### src/rtl/exmem_wb_stage.sv
// Writeback pipeline register downstream of EXMEM: selects ALU or load data,
// drives the register-file write port and forwarding selects, counts retirements.
module exmem_wb_stage #(
    parameter int DATA_W = 64,
    parameter int REG_AW = 5,
    parameter int RET_W  = 32
) (
    input  logic              clk,
    input  logic              reset,
    input  logic [DATA_W-1:0] EXMEM_ALU_out,
    input  logic [DATA_W-1:0] dmem_data_out,
    input  logic [REG_AW-1:0] EXMEM_rD,
    input  logic [2:0]        EXMEM_ppp,
    input  logic              EXMEM_wrEn,
    input  logic              EXMEM_rD_data_select,
    input  logic              EXMEM_stall,
    input  logic [REG_AW-1:0] IDEX_rA,
    input  logic [REG_AW-1:0] IDEX_rB,
    input  logic              IDEX_valid,
    output logic [DATA_W-1:0] WB_data,
    output logic [REG_AW-1:0] WB_rD,
    output logic [7:0]        WB_byte_en,
    output logic              WB_wrEn,
    output logic              EXMEM_forward_rA,
    output logic              EXMEM_forward_rB,
    output logic              WB_hazard,
    output logic [RET_W-1:0]  ret_count
);

    logic [DATA_W-1:0] r_data;
    logic [REG_AW-1:0] r_rD;
    logic [7:0]        r_byteEn;
    logic              r_wrEn;
    logic              r_fwdA;
    logic              r_fwdB;
    logic [RET_W-1:0]  r_retCount;

    logic [7:0]        w_byteEnDec;
    logic [7:0]        w_nextByteEn;
    logic              w_nextWrEn;
    logic              w_fwdA;
    logic              w_fwdB;
    logic              w_retire;
    logic [DATA_W-1:0] w_nextData;

    // Byte enables are MSB-first: the upper nibble covers bytes 0-3.
    always_comb begin
        w_byteEnDec = 8'h00;
        case (EXMEM_ppp)
            3'b000:  w_byteEnDec = 8'hFF;
            3'b001:  w_byteEnDec = 8'hF0;
            3'b010:  w_byteEnDec = 8'h0F;
            3'b011:  w_byteEnDec = 8'hAA;
            3'b100:  w_byteEnDec = 8'h55;
            default: w_byteEnDec = 8'h00;
        endcase
    end

    // A bubble or an R0 destination must never reach the register file.
    always_comb begin
        w_nextByteEn = w_byteEnDec;
        if (EXMEM_stall || (EXMEM_rD == '0)) begin
            w_nextByteEn = 8'h00;
        end
        w_nextWrEn = EXMEM_wrEn && !EXMEM_stall && (EXMEM_rD != '0) && (w_nextByteEn != 8'h00);
        w_fwdA     = IDEX_valid && w_nextWrEn && (w_nextByteEn == 8'hFF) && (IDEX_rA == EXMEM_rD);
        w_fwdB     = IDEX_valid && w_nextWrEn && (w_nextByteEn == 8'hFF) && (IDEX_rB == EXMEM_rD);
        w_retire   = !EXMEM_stall && (EXMEM_wrEn || EXMEM_rD_data_select);
        w_nextData = EXMEM_rD_data_select ? dmem_data_out : EXMEM_ALU_out;
    end

    always_ff @(posedge clk or negedge reset) begin
        if (!reset) begin
            r_data     <= '0;
            r_rD       <= '0;
            r_byteEn   <= '0;
            r_wrEn     <= 1'b0;
            r_fwdA     <= 1'b0;
            r_fwdB     <= 1'b0;
            r_retCount <= '0;
        end else begin
            r_data   <= w_nextData;
            r_rD     <= EXMEM_rD;
            r_byteEn <= w_nextByteEn;
            r_wrEn   <= w_nextWrEn;
            r_fwdA   <= w_fwdA;
            r_fwdB   <= w_fwdB;
            if (w_retire) begin
                r_retCount <= r_retCount + 1'b1;
            end
        end
    end

    assign WB_data          = r_data;
    assign WB_rD            = r_rD;
    assign WB_byte_en       = r_byteEn;
    assign WB_wrEn          = r_wrEn;
    assign EXMEM_forward_rA = r_fwdA;
    assign EXMEM_forward_rB = r_fwdB;
    assign ret_count        = r_retCount;

    // A partial write in flight cannot be forwarded, so a dependent reader must wait.
    assign WB_hazard = IDEX_valid && r_wrEn && (r_byteEn != 8'hFF)
                       && ((IDEX_rA == r_rD) || (IDEX_rB == r_rD));

endmodule

### config.mk
export PLATFORM = ihp-sg13g2
export DESIGN_NAME = exmem_wb_stage
export DESIGN_NICKNAME = d
export VERILOG_FILES = /design/src/rtl/exmem_wb_stage.sv
export SDC_FILE = /design/constraint.sdc
export NUM_CORES = 1
export LEC_CHECK = 0
export BUFFER_PORTS_ARGS = -buffer_cell sg13g2_buf_4
export CAP_MARGIN = 20
export CORE_MARGIN = 18
export CORE_UTILIZATION = 49
export CTS_CLUSTER_DIAMETER = 120
export DETAILED_ROUTE_END_ITERATION = 8
export PLACE_DENSITY = 0.91
export SLEW_MARGIN = 40
export SYNTH_ARGS = -nofsm -noshare
export SYNTH_HDL_FRONTEND = slang
export SYNTH_SLANG_ARGS = --single-unit
### constraint.sdc
create_clock -name clk -period 3.7 [get_ports clk]
set_input_delay 0.555 -clock clk [delete_from_list [all_inputs] [get_ports clk]]
set_output_delay 0.555 -clock clk [all_outputs]
set_load 0.05 [all_outputs]
=== Word level (Yosys, flattened, before mapping) ===
Cells that the tools add are included.

* Flip-flop bits (word level): 112
* Input bits: 152
* Output and inout port bits: 113

* Add/sub/neg operators: 1
* Equality and inequality tests: 10
* Multiplexer cells: 3
* Reduce and logical (&&, ||, !) cells: 19

{| class="wikitable"
|+ Operators by type and width
! operator !! count
|-
| two-way mux 64 bit || 1
|-
| one-hot mux 8 bit (5 select lines) || 1
|-
| adder 32 x 1 -> 32 bit, second input constant || 1
|-
| == test 5 bit || 4
|-
| logical AND 1 bit || 11
|-
| == test 8 bit, second input constant || 1
|-
| two-way mux 8 bit || 1
|-
| inequality test 8 bit, second input constant || 1
|-
| nonzero test 8 bit || 1
|-
| == test 3 x 2 -> 1 bit, second input constant || 2
|-
| zero test 5 bit || 1
|-
| nonzero test 5 bit || 1
|-
| == test 3 x 1 -> 1 bit, second input constant || 1
|-
| == test 3 bit, second input constant || 1
|-
| zero test 3 bit || 1
|-
| logical OR 1 bit || 3
|-
| zero test 1 bit || 1
|}

=== Depth between registers and ports, before layout ===
Gate-level depths: netlist (run 1).

* Depth in word-level cells: 8
* Mapped depth: 6
* Gate-level depth less buffers: 5

=== Worst setup path after synthesis (run 1) ===
Ideal clock, no wire load.

* Path kind: input to output
* Start: input port IDEX_rB[4]
* End: output port WB_hazard
* Data arrival time: 1.192 ns
* Required time: 3.145 ns
* Slack: 1.953 ns
* Stages on the path: 4
* Cells stage by stage: xor2_1 -> nor3_1 -> nand3_1 -> a21oi_1

* Word-level cells in the longest chain between the ends: 3

{| class="wikitable"
|+ RTL lines
! what !! RTL line !! source
|-
| start: declaration || 18 || <nowiki>input logic [REG_AW-1:0] IDEX_rB,</nowiki>
|-
| == test 5 bit || 104 || <nowiki>&& ((IDEX_rA == r_rD) || (IDEX_rB == r_rD));</nowiki>
|-
| logical OR 1 bit || 104 ||
|-
| logical AND 1 bit || 104 ||
|-
| end: declaration || 26 || <nowiki>output logic WB_hazard,</nowiki>
|}

No other way between the ends.

=== Worst setup path in the final report (run 1) ===
Ends and elaborated chain as after synthesis.

==> results of run 1 <==
power breakdown:
| part | internal, mW | switching [mW] | total [mW] |
|---|---|---|---|
| Sequential | 1.66 | 0.0466 | 1.71 |
| Clock | 0.329 | 0.266 | 0.596 |
| Combinational | 0.230 | 0.265 | 0.495 |
per-stage QoR:
| stage | worst slack, ps | utilization [%] | power [mW] |
|---|---|---|---|
| 2_1_floorplan | 1950 | - | 1.96 |
| 3_3_place_gp | 1940 | 75.3 | 2.21 |
| 3_5_place_dp | 1940 | 75.3 | 2.22 |
| 4_1_cts | 1930 | 77.9 | 2.82 |
| 5_1_grt | 1850 | 77.9 | 2.89 |
| 6_report | 1920 | 77.9 | 2.80 |
worst reg2reg max path, stage by stage, from the launching register on:
cell	delay (ps)
sg13g2_dfrbpq_1	220
sg13g2_nand4_1	200
sg13g2_or3_1	250
sg13g2_or4_1	220
sg13g2_buf_1	170
sg13g2_nor4_2	160
sg13g2_xor2_1	120
path summary, 6_finish.rpt:
| path | from | endpoint | slack (ps) | cells after the start |
|---|---|---|---|---|
| worst min-delay path | ret_count[31] | ret_count[31] | 290 | 1 |
| worst max-delay path | IDEX_rB[4] | WB_hazard | 1920 | 6 |
| worst max register to register | ret_count[8] | ret_count[31] | 2240 | 6 |
| min in group asynchronous | reset | WB_data[28] | 410 | 1 |
| max in group asynchronous | reset | ret_count[11] | 2510 | 4 |
| worst min register to register | ret_count[31] | ret_count[31] | 290 | 1 |
flip-flops by register name, summed over array words and instances (netlist names):
| signal | count |
|---|---|
| WB_data | 64 |
| WB_wrEn | 1 |
| EXMEM_forward_rA | 1 |
| ret_count | 32 |
| WB_byte_en | 4 |
| EXMEM_forward_rB | 1 |
| WB_rD | 5 |
cells by family (layout without fill, tap and decap cells):
logic type,count (synthesis),in the layout
DFF,108,108
and+or+nand+nor,66,66
muxes,64,64
xor gates and xnor gates,52,52
buffers and inverters,20,320
AOI/OAI and AO/OA,5,5
cell type report:
class / count / area (sq um) / area share, %
sequential: 108 / 5290 / 42.7
clock inverter: 4 / 21.8 / 0.176
clock buffer: 17 / 392 / 3.16
inverter: 8 / 43.5 / 0.351
multi-input combinational: 187 / 2630 / 21.2
timing repair buffer: 291 / 4030 / 32.5
routing by layer:
metal	GRT usage, %	vias up	wire, um
Metal4	0.103	0	176
Metal5	0	-	0
Metal2	26.7	1506	11600
Metal3	15.4	24	8670
Metal1	-	1773	-
synth_stat cells, drive strengths merged:
master,n,area (sq um)
inv,8,43.5
and3,2,25.4
nand2b,2,18.1
mux2,64,1160
nor2,5,36.3
xnor2,30,435
nand4,6,65.3
and4,3,43.5
a21oi,4,36.3
or3,1,12.7
nor4,6,98.0
nand3,13,118
nor3,8,79.8
nor2b,2,18.1
nand2,14,102
o21ai,1,9.07
buf,12,94.3
dfrbpq,108,5290
or2,2,18.1
xor2,22,319
or4,2,29.0
==> metrics.txt, run 1 <==
# TYPE chip_impl_metric gauge
chip_impl_metric{name="ys_ff_latch",unit=""} 108
chip_impl_metric{name="grt_start_max_net_pins",unit=""} 17
chip_impl_metric{name="max_stage_delay",unit="ps"} 160
chip_impl_metric{name="routed-via-count",unit=""} 3303
chip_impl_metric{name="clk_path_buf_depth",unit=""} 2
chip_impl_metric{name="yosys.area_share.simple",unit="%"} 8.25
chip_impl_metric{name="yosys-mux-area-fraction",unit="%"} 14.4
chip_impl_metric{name="core_area",unit="sq um"} 15900
chip_impl_metric{name="cells_after_synthesis",unit=""} 315
chip_impl_metric{name="clock_tree.htree_level_count",unit=""} 4
chip_impl_metric{name="cts.repair_timing.setup_buffer_count",unit=""} 0
chip_impl_metric{name="gr-total-overflow",unit=""} 0
chip_impl_metric{name="detail-route-antenna-nets",unit=""} 0
chip_impl_info{name="run_status",value="complete, but fails checks"} 1
chip_impl_info{name="dominant_combinational_cell_family_by_area_after_synthesis",value="multiplexers"} 1
chip_impl_metric{name="cp_max_fo",unit=""} 2
chip_impl_metric{name="synth_xor_area_share",unit="%"} 9.37
chip_impl_metric{name="p_leak",unit="nW"} 352
chip_impl_metric{name="detailedRoute.firstIterationViolations",unit=""} 121
chip_impl_metric{name="drcViolationCount",unit=""} 0
chip_impl_metric{name="critical_path_required",unit="ps"} 3140
chip_impl_metric{name="vdd_drop_max",unit="mV"} 3.62
chip_impl_metric{name="yosysSeqAreaShare",unit="%"} 65.7
chip_impl_metric{name="clock_latency_on_the_worst_skew_pair",unit="ps"} 330
chip_impl_metric{name="number_of_max_fanout_violations_in_the_final_report",unit=""} 1
chip_impl_metric{name="holdWs",unit="ps"} 287
chip_impl_info{name="final_cell_mix",value="265 x sg13g2_buf_4, 108 x sg13g2_dfrbpq_1, 64 x sg13g2_mux2_1, 30 x sg13g2_xnor2_1, 27 x sg13g2_buf_1"} 1
chip_impl_info{name="hold_class",value="flop to flop"} 1
chip_impl_metric{name="final_cells",unit=""} 615
chip_impl_metric{name="die_area",unit="sq um"} 27000
chip_impl_metric{name="initial_utilization",unit="%"} 50.6
chip_impl_metric{name="final_cell_area",unit="sq um"} 12400
chip_impl_metric{name="layout-drive-gt1-share",unit="%"} 46.3
chip_impl_metric{name="flow.area_growth_from_synthesis",unit="%"} 54.0
chip_impl_metric{name="clkSinkCount",unit=""} 108
chip_impl_metric{name="layout_worst_path_cycle_share",unit="%"} 48.0
chip_impl_metric{name="path_clk_slew",unit="ps"} 40
chip_impl_metric{name="place_inst",unit=""} 594
chip_impl_metric{name="totalNegativeSetupSlack",unit="ps"} 0
chip_impl_metric{name="layout.filler_cells",unit=""} 576
chip_impl_metric{name="final_routed_wire_length_divided_by_cell_count",unit="um"} 33.2
chip_impl_metric{name="n_antenna_cell",unit=""} 0
chip_impl_metric{name="maxCapViolations",unit=""} 0
chip_impl_info{name="crit_path_cell_trace",value="buf_4 -> xor2_1 -> nor3_1 -> nand3_1 -> a21oi_1 -> buf_4"} 1
chip_impl_metric{name="crit_arrival",unit="ps"} 1220
chip_impl_metric{name="place_area",unit="sq um"} 12000
chip_impl_metric{name="synthesis.nets",unit=""} 467
chip_impl_metric{name="timing.critical_path.buf_inv",unit=""} 2
chip_impl_info{name="critPathTopFamily",value="simple AND/OR/NAND/NOR gates"} 1
chip_impl_metric{name="hold_violations",unit=""} 0
chip_impl_metric{name="detailed_place_hpwl",unit="mm"} 17.6
chip_impl_metric{name="maxClockFrequency",unit="MHz"} 563
chip_impl_info{name="rsz0062_at_grt",value="no"} 1
chip_impl_metric{name="synth_warn",unit=""} 1
chip_impl_metric{name="timing.final.setup_violations",unit=""} 0
chip_impl_metric{name="final.min_clock_period",unit="ps"} 1780
chip_impl_info{name="start_kind",value="input pin"} 1
chip_impl_metric{name="synth_compound_area_share",unit="%"} 0.563
chip_impl_metric{name="finalWeightedCongestion",unit=""} 0.626
chip_impl_metric{name="vias_per_cell",unit=""} 5.37
chip_impl_metric{name="fin_nets",unit=""} 765
chip_impl_metric{name="drt_wl_total",unit="mm"} 20.4
chip_impl_metric{name="final_slew_violations",unit=""} 0
chip_impl_metric{name="timing_worst_slew_pin_value",unit="ps"} 294
chip_impl_metric{name="cts_resized",unit=""} 0
chip_impl_metric{name="synth.cell_area",unit="sq um"} 8050
chip_impl_metric{name="die_x",unit="um"} 164
chip_impl_info{name="path_class",value="input pin to primary output"} 1
chip_impl_metric{name="grt_util_all_layers",unit="%"} 10.2
chip_impl_info{name="tritoncts",value="built"} 1
chip_impl_info{name="most_common_cell_after_layout_fill_and_taps_aside",value="sg13g2_buf_4"} 1
chip_impl_metric{name="cts-buffers-inserted",unit=""} 17
chip_impl_info{name="critPathCaptureType",value="primary output"} 1
chip_impl_metric{name="rows",unit=""} 33
chip_impl_metric{name="synthDistinctLibCells",unit=""} 24
chip_impl_metric{name="drt_pass1_iterations",unit=""} 4
chip_impl_metric{name="hold_fix_buffer_count_after_cts",unit=""} 0
chip_impl_metric{name="via_count_of_the_first_global_routing_pass",unit=""} 3682
chip_impl_info{name="violations",value="fanout limit"} 1
chip_impl_metric{name="max_slew_margin",unit="%"} 88.3
chip_impl_metric{name="finalClockSkew",unit="ps"} 3.10
chip_impl_metric{name="powerDensity",unit="nW/um^2"} 226
chip_impl_metric{name="num_tap_cells",unit=""} 0
chip_impl_info{name="critical-path-slowest-cell",value="sg13g2_buf_4"} 1
chip_impl_metric{name="design.portCount",unit=""} 265
chip_impl_info{name="cts-root-buf",value="sg13g2_buf_4"} 1
chip_impl_metric{name="grt_antenna_before_repair",unit=""} 0
chip_impl_metric{name="avg_synthesized_cell_area",unit="sq um"} 25.6
chip_impl_info{name="path_common_cell",value="sg13g2_buf_4"} 1
chip_impl_metric{name="placement.io_buffers",unit=""} 264
chip_impl_metric{name="die_y_extent",unit="um"} 164
chip_impl_metric{name="grt_pass1_wl",unit="mm"} 29.6
(Power assumes the default switching activity.)
==> run 2: changes to the inputs <==
Settings changed: CORE_UTILIZATION 49 to 46, PLACE_DENSITY 0.91 to 0.86.
Clock period 3.7 ns to 1.8 ns, I/O delays scaled along.
==> run 2 against run 1 <==
Compared with the run above: the flow still finishes with violations (fanout limit); largest power group unchanged; clock skew about the same; core utilization shrank 4.6 points; total power grew 110%; final cell count is 0.49% higher.
==> metrics.txt, run 2 (synthesis gave the netlist of run 1 again) <==
# TYPE chip_impl_metric gauge
chip_impl_metric{name="die_y_extent",unit="um"} 168
chip_impl_metric{name="num_tap_cells",unit=""} 0
chip_impl_metric{name="hold_fix_buffer_count_after_cts",unit=""} 0
chip_impl_metric{name="finalWeightedCongestion",unit=""} 0.639
chip_impl_metric{name="vdd_drop_max",unit="mV"} 5.07
chip_impl_info{name="critPathLaunch",value="ret_count[8]"} 1
chip_impl_info{name="cts-root-buf",value="sg13g2_buf_4"} 1
chip_impl_metric{name="rows",unit=""} 34
chip_impl_metric{name="layout-drive-gt1-share",unit="%"} 46.1
chip_impl_metric{name="fin_nets",unit=""} 768
chip_impl_metric{name="layout_setup_ws",unit="ps"} 308
chip_impl_metric{name="finalClockSkew",unit="ps"} 2.82
chip_impl_metric{name="powerDensity",unit="nW/um^2"} 464
chip_impl_metric{name="cts-buffers-inserted",unit=""} 17
chip_impl_info{name="tritoncts",value="built"} 1
chip_impl_metric{name="hold-path-cell-count",unit=""} 1
chip_impl_metric{name="timing.critical_path.buf_inv",unit=""} 1
chip_impl_metric{name="routed-via-count",unit=""} 3282
chip_impl_info{name="crit_path_cell_trace",value="nand4_1 -> or3_1 -> or4_1 -> buf_1 -> nor3_1 -> xor2_1"} 1
chip_impl_info{name="path_class",value="flop to flop"} 1
chip_impl_metric{name="cts_resized",unit=""} 0
chip_impl_info{name="critPathCaptureType",value="flop"} 1
chip_impl_metric{name="drcViolationCount",unit=""} 0
chip_impl_metric{name="grt_pass1_wl",unit="mm"} 30.1
chip_impl_info{name="end_of_the_worst_register_to_register_path",value="ret_count[28]"} 1
chip_impl_metric{name="detail-route-antenna-nets",unit=""} 0
chip_impl_metric{name="final_slew_violations",unit=""} 0
chip_impl_metric{name="final_core_util",unit="%"} 73.2
chip_impl_metric{name="clk_path_buf_depth",unit=""} 2
chip_impl_metric{name="core_area",unit="sq um"} 17000
chip_impl_info{name="most_common_cell_after_layout_fill_and_taps_aside",value="sg13g2_buf_4"} 1
chip_impl_metric{name="multi_input_area",unit="sq um"} 2630
chip_impl_metric{name="drt_wl_total",unit="mm"} 20.7
chip_impl_info{name="final_cell_mix",value="265 x sg13g2_buf_4, 108 x sg13g2_dfrbpq_1, 64 x sg13g2_mux2_1, 30 x sg13g2_xnor2_1, 30 x sg13g2_buf_1"} 1
chip_impl_metric{name="final.min_clock_period",unit="ps"} 1490
chip_impl_metric{name="n_antenna_cell",unit=""} 0
chip_impl_metric{name="timing_worst_slew_pin_value",unit="ps"} 306
chip_impl_info{name="crit-reg2reg-launch",value="ret_count[8]"} 1
chip_impl_info{name="critPathTopFamily",value="simple AND/OR/NAND/NOR gates"} 1
chip_impl_info{name="run_status",value="complete, but fails checks"} 1
chip_impl_metric{name="path_clk_slew",unit="ps"} 40
chip_impl_metric{name="design.portCount",unit=""} 265
chip_impl_metric{name="cp_max_fo",unit=""} 8
chip_impl_metric{name="critical_path_required",unit="ps"} 2010
chip_impl_metric{name="p_leak",unit="nW"} 413
chip_impl_metric{name="largest_register_ffs",unit=""} 64
chip_impl_metric{name="hold_violations",unit=""} 0
chip_impl_metric{name="reg2reg_slack",unit="ps"} 310
chip_impl_info{name="violations",value="fanout limit"} 1
chip_impl_metric{name="totalNegativeSetupSlack",unit="ps"} 0
chip_impl_metric{name="final_routed_wire_length_divided_by_cell_count",unit="um"} 33.5
chip_impl_metric{name="max_slew_margin",unit="%"} 87.8
chip_impl_metric{name="reg2regPathDepth",unit=""} 6
chip_impl_metric{name="area.sequential",unit="sq um"} 5290
chip_impl_metric{name="detailed_place_hpwl",unit="mm"} 17.9
chip_impl_metric{name="detailedRoute.firstIterationViolations",unit=""} 145
chip_impl_metric{name="via_count_of_the_first_global_routing_pass",unit=""} 3780
chip_impl_info{name="rsz0062_at_grt",value="no"} 1
chip_impl_metric{name="clock_latency_on_the_worst_skew_pair",unit="ps"} 330
chip_impl_metric{name="clock_tree.htree_level_count",unit=""} 4
chip_impl_metric{name="grt_util_all_layers",unit="%"} 9.90
chip_impl_info{name="start_kind",value="flop"} 1
chip_impl_metric{name="place_worst_setup_slack",unit="ps"} 211
chip_impl_metric{name="maxCapViolations",unit=""} 0
chip_impl_info{name="worst_hold_startpoint",value="EXMEM_rD[4]"} 1
chip_impl_metric{name="placement.io_buffers",unit=""} 264
chip_impl_metric{name="die_area",unit="sq um"} 28300
chip_impl_metric{name="vias_per_cell",unit=""} 5.31
chip_impl_info{name="critical-path-slowest-cell",value="sg13g2_or3_1"} 1
chip_impl_metric{name="clkSinkCount",unit=""} 108
chip_impl_info{name="hold_class",value="input pin to flop"} 1
chip_impl_metric{name="crit_arrival",unit="ps"} 1700
chip_impl_metric{name="number_of_max_fanout_violations_in_the_final_report",unit=""} 1
chip_impl_metric{name="layout.filler_cells",unit=""} 666
chip_impl_metric{name="initial_utilization",unit="%"} 47.5
chip_impl_metric{name="flow.area_growth_from_synthesis",unit="%"} 54.2
chip_impl_metric{name="grt_start_max_net_pins",unit=""} 17
chip_impl_metric{name="drt_pass1_iterations",unit=""} 4
chip_impl_metric{name="layout_worst_path_cycle_share",unit="%"} 82.9
chip_impl_metric{name="timing.final.setup_violations",unit=""} 0
chip_impl_info{name="holdPathEnd",value="WB_rD[4]"} 1
chip_impl_metric{name="max_stage_delay",unit="ps"} 240
chip_impl_metric{name="grt_antenna_before_repair",unit=""} 0
chip_impl_metric{name="cts.repair_timing.setup_buffer_count",unit=""} 0
chip_impl_metric{name="die_x",unit="um"} 168
chip_impl_metric{name="maxClockFrequency",unit="MHz"} 670
chip_impl_metric{name="gr-total-overflow",unit=""} 0
## run 2: cell types whose count changed in the layout (fill, tap and decap cells not counted)
cell / before / now
sg13g2_buf_1: 27 / 30
## run 2: area by class of cell
cell class                 instances  area share (%)
multi-input combinational        187            21.1
sequential                       108            42.6
inverter                           8           0.351
clock inverter                     4           0.175
clock buffer                      17            3.15
timing repair buffer             294            32.6
## run 2: how the worst max path moves through the flow
stage                     cells past startpoint             to
final                                         6  ret_count[28]
after global routing                          6  ret_count[28]
after CTS                                     6  ret_count[28]
after detailed placement                      6    WB_data[47]
after global placement                        6    WB_data[43]
after floorplan                               6  ret_count[31]
## run 2: report_power, final
part	internal (mW)	switching [mW]	total (mW)
clock	0.677	0.548	1.22
sequential	3.42	0.0922	3.51
combinational	0.474	0.552	1.03
## run 2: through the flow
| stage | total power [mW] | hold WS, ps | std cells | instance area, sq um |
|---|---|---|---|---|
| detailed placement | 4.57 | 272 | 597 | 12000 |
| global route | 5.94 | 8.20 | 618 | 12400 |
| finish | 5.76 | 40.4 | 618 | 12400 |
| global placement | 4.54 | 271 | 597 | 12000 |
| floorplan | 4.02 | 302 | 315 | 8050 |
| CTS | 5.80 | 27.5 | 618 | 12400 |
## run 2: metal layers
layer / global-route usage, % / vias up / wire (um)
Metal1: - / 1774 / -
Metal2: 23.2 / 1494 / 10400
Metal5: 0 / - / 0
Metal3: 17.0 / 14 / 10200
Metal4: 0 / 0 / 46
==> run 3: changes to the inputs <==
Clock period 1.8 ns to 1.4 ns, I/O delays scaled along.
==> run 3 against run 2 <==
Compared with the run above: the run still ends with fanout limit unresolved; design area increased by 2.3%; register-to-register slack got worse by 250 ps; via count increased by 2.1%; final cell count increased by 4.2%; global-route usage about the same; worst hold slack got worse by 9.3 ps; die area unchanged; critical path type is now flop to primary output; highest routed layer unchanged.
==> metrics.txt, run 3 (synthesis gave the netlist of run 1 again) <==
# TYPE chip_impl_metric gauge
chip_impl_metric{name="powerDensity",unit="nW/um^2"} 594
chip_impl_metric{name="grt_pass1_wl",unit="mm"} 30.1
chip_impl_info{name="run_status",value="complete, but fails checks"} 1
chip_impl_metric{name="clock_latency_on_the_worst_skew_pair",unit="ps"} 330
chip_impl_info{name="top_layer",value="Metal4"} 1
chip_impl_metric{name="design.portCount",unit=""} 265
chip_impl_metric{name="p_leak",unit="nW"} 400
chip_impl_metric{name="core_area",unit="sq um"} 17000
chip_impl_metric{name="rows",unit=""} 34
chip_impl_metric{name="hold_violations",unit=""} 0
chip_impl_metric{name="drt_wl_total",unit="mm"} 20.8
chip_impl_info{name="path_class",value="flop to primary output"} 1
chip_impl_metric{name="clock_tree.htree_level_count",unit=""} 4
chip_impl_info{name="cts-root-buf",value="sg13g2_buf_4"} 1
chip_impl_metric{name="gr-total-overflow",unit=""} 0
chip_impl_metric{name="drcViolationCount",unit=""} 0
chip_impl_metric{name="die_y_extent",unit="um"} 168
chip_impl_metric{name="initial_utilization",unit="%"} 47.5
chip_impl_metric{name="wirelength_metal2",unit="mm"} 11.0
chip_impl_metric{name="crit_arrival",unit="ps"} 1180
chip_impl_metric{name="detailedRoute.firstIterationViolations",unit=""} 136
chip_impl_metric{name="final_cells",unit=""} 644
chip_impl_info{name="tritoncts",value="built"} 1
chip_impl_metric{name="timing_worst_slew_pin_value",unit="ps"} 288
chip_impl_metric{name="place_worst_setup_slack",unit="ps"} 51.3
chip_impl_metric{name="via_count_of_the_first_global_routing_pass",unit=""} 3802
chip_impl_metric{name="timing.final.setup_violations",unit=""} 0
chip_impl_metric{name="grt_util_all_layers",unit="%"} 9.88
chip_impl_metric{name="detailed_place_hpwl",unit="mm"} 17.8
chip_impl_metric{name="fin_nets",unit=""} 783
chip_impl_info{name="start_kind",value="flop"} 1
chip_impl_metric{name="finalClockSkew",unit="ps"} 3.37
chip_impl_info{name="violations",value="fanout limit"} 1
chip_impl_metric{name="final_routed_wire_length_divided_by_cell_count",unit="um"} 32.3
chip_impl_metric{name="maxCapViolations",unit=""} 0
chip_impl_metric{name="vias_per_cell",unit=""} 5.20
chip_impl_metric{name="place_inst",unit=""} 603
chip_impl_metric{name="maxClockFrequency",unit="MHz"} 719
chip_impl_metric{name="max_slew_margin",unit="%"} 88.5
chip_impl_metric{name="layout_setup_ws",unit="ps"} 10.1
chip_impl_metric{name="metal3_length",unit="mm"} 9.84
chip_impl_metric{name="detail-route-antenna-nets",unit=""} 0
chip_impl_metric{name="vdd_drop_max",unit="mV"} 6.77
chip_impl_metric{name="layout_worst_path_cycle_share",unit="%"} 99.3
chip_impl_metric{name="drt_pass1_iterations",unit=""} 4
chip_impl_metric{name="cts-buffers-inserted",unit=""} 17
chip_impl_metric{name="cp_max_fo",unit=""} 3
chip_impl_metric{name="layout.filler_cells",unit=""} 645
chip_impl_metric{name="path_clk_slew",unit="ps"} 40
chip_impl_info{name="final_cell_mix",value="264 x sg13g2_buf_4, 106 x sg13g2_dfrbpq_1, 64 x sg13g2_mux2_1, 46 x sg13g2_buf_1, 30 x sg13g2_xnor2_1"} 1
chip_impl_metric{name="clkSinkCount",unit=""} 108
chip_impl_metric{name="critical_path_required",unit="ps"} 1190
chip_impl_metric{name="num_tap_cells",unit=""} 0
chip_impl_metric{name="metal4RoutedLength",unit="um"} 28
chip_impl_metric{name="routed-via-count",unit=""} 3351
chip_impl_metric{name="largest_register_ffs",unit=""} 64
chip_impl_metric{name="final_slew_violations",unit=""} 0
chip_impl_metric{name="finalWeightedCongestion",unit=""} 0.640
chip_impl_metric{name="placement.io_buffers",unit=""} 264
chip_impl_info{name="most_common_cell_after_layout_fill_and_taps_aside",value="sg13g2_buf_4"} 1
chip_impl_metric{name="clk_path_buf_depth",unit=""} 2
chip_impl_info{name="hold_class",value="input pin to flop"} 1
chip_impl_metric{name="final.min_clock_period",unit="ps"} 1390
chip_impl_info{name="rsz0062_at_grt",value="yes"} 1
chip_impl_metric{name="layout-drive-gt1-share",unit="%"} 45.7
chip_impl_metric{name="flow.area_growth_from_synthesis",unit="%"} 57.8
chip_impl_metric{name="number_of_max_fanout_violations_in_the_final_report",unit=""} 1
chip_impl_info{name="critPathCaptureType",value="primary output"} 1
chip_impl_metric{name="n_antenna_cell",unit=""} 0
chip_impl_metric{name="die_x",unit="um"} 168
chip_impl_metric{name="grt_start_max_net_pins",unit=""} 17
chip_impl_metric{name="grt_antenna_before_repair",unit=""} 0
chip_impl_metric{name="die_area",unit="sq um"} 28300
run 3: worst max-delay path: stages, from the launching register on:
cell	delay, ps
sg13g2_dfrbpq_1	210
sg13g2_xor2_1	110
sg13g2_nor3_1	160
sg13g2_nand3_1	150
sg13g2_a21oi_2	110
sg13g2_buf_8	110
run 3: final timing paths:
kind	startpoint	to	slack (ps)	cells past startpoint
max	WB_rD[4]	WB_hazard	10	5
min	EXMEM_wrEn	WB_wrEn	30	2
max reg2reg	ret_count[8]	ret_count[24]	60	6
min reg2reg	ret_count[31]	ret_count[31]	280	1
max in group asynchronous	reset	WB_data[36]	810	3
min in group asynchronous	reset	WB_data[44]	80	1
run 3: per-stage QoR:
step                TNS [ps]  hold slack (ps)  area [sq um]  util [%]  power (mW)
floorplan                  0              242          8060         -        5.17
global placement           0              274         12100      71.1        5.86
detailed placement         0              277         12100      71.1        5.89
CTS                        0             7.07         12600      74.5        7.58
global route           -94.9             6.44         12700      74.9        7.78
finish                     0             31.1         12700      74.9        7.55
run 3: per-layer routing:
metal   vias to the layer above  track usage (%)
Metal2                     1524             23.9
Metal1                     1817                -
Metal4                        0                0
Metal3                       10             16.4
Metal5                        -                0
run 3: layout make-up:
class / count / area (sq um) / share of cell area (%)
clock buffers: 28 / 472 / 3.71
repair buffers: 309 / 4240 / 33.3
multi-input cells: 187 / 2640 / 20.8
flip-flops and latches: 108 / 5290 / 41.6
inverters: 8 / 43.5 / 0.343
clock inverters: 4 / 21.8 / 0.171
run 3: power by group:
| group | switching, mW | internal, mW | total [mW] |
|---|---|---|---|
| Combinational | 0.742 | 0.639 | 1.38 |
| Sequential | 0.0927 | 4.39 | 4.49 |
| Clock | 0.723 | 0.959 | 1.68 |
run 3: timing repair:
action | in CTS | in global routing
setup endpoints to repair | 0 | 11
hold buffers | 5 | 2
resized for setup | 0 | 6
hold endpoints to repair | 5 | 2
setup buffers | 0 | 2
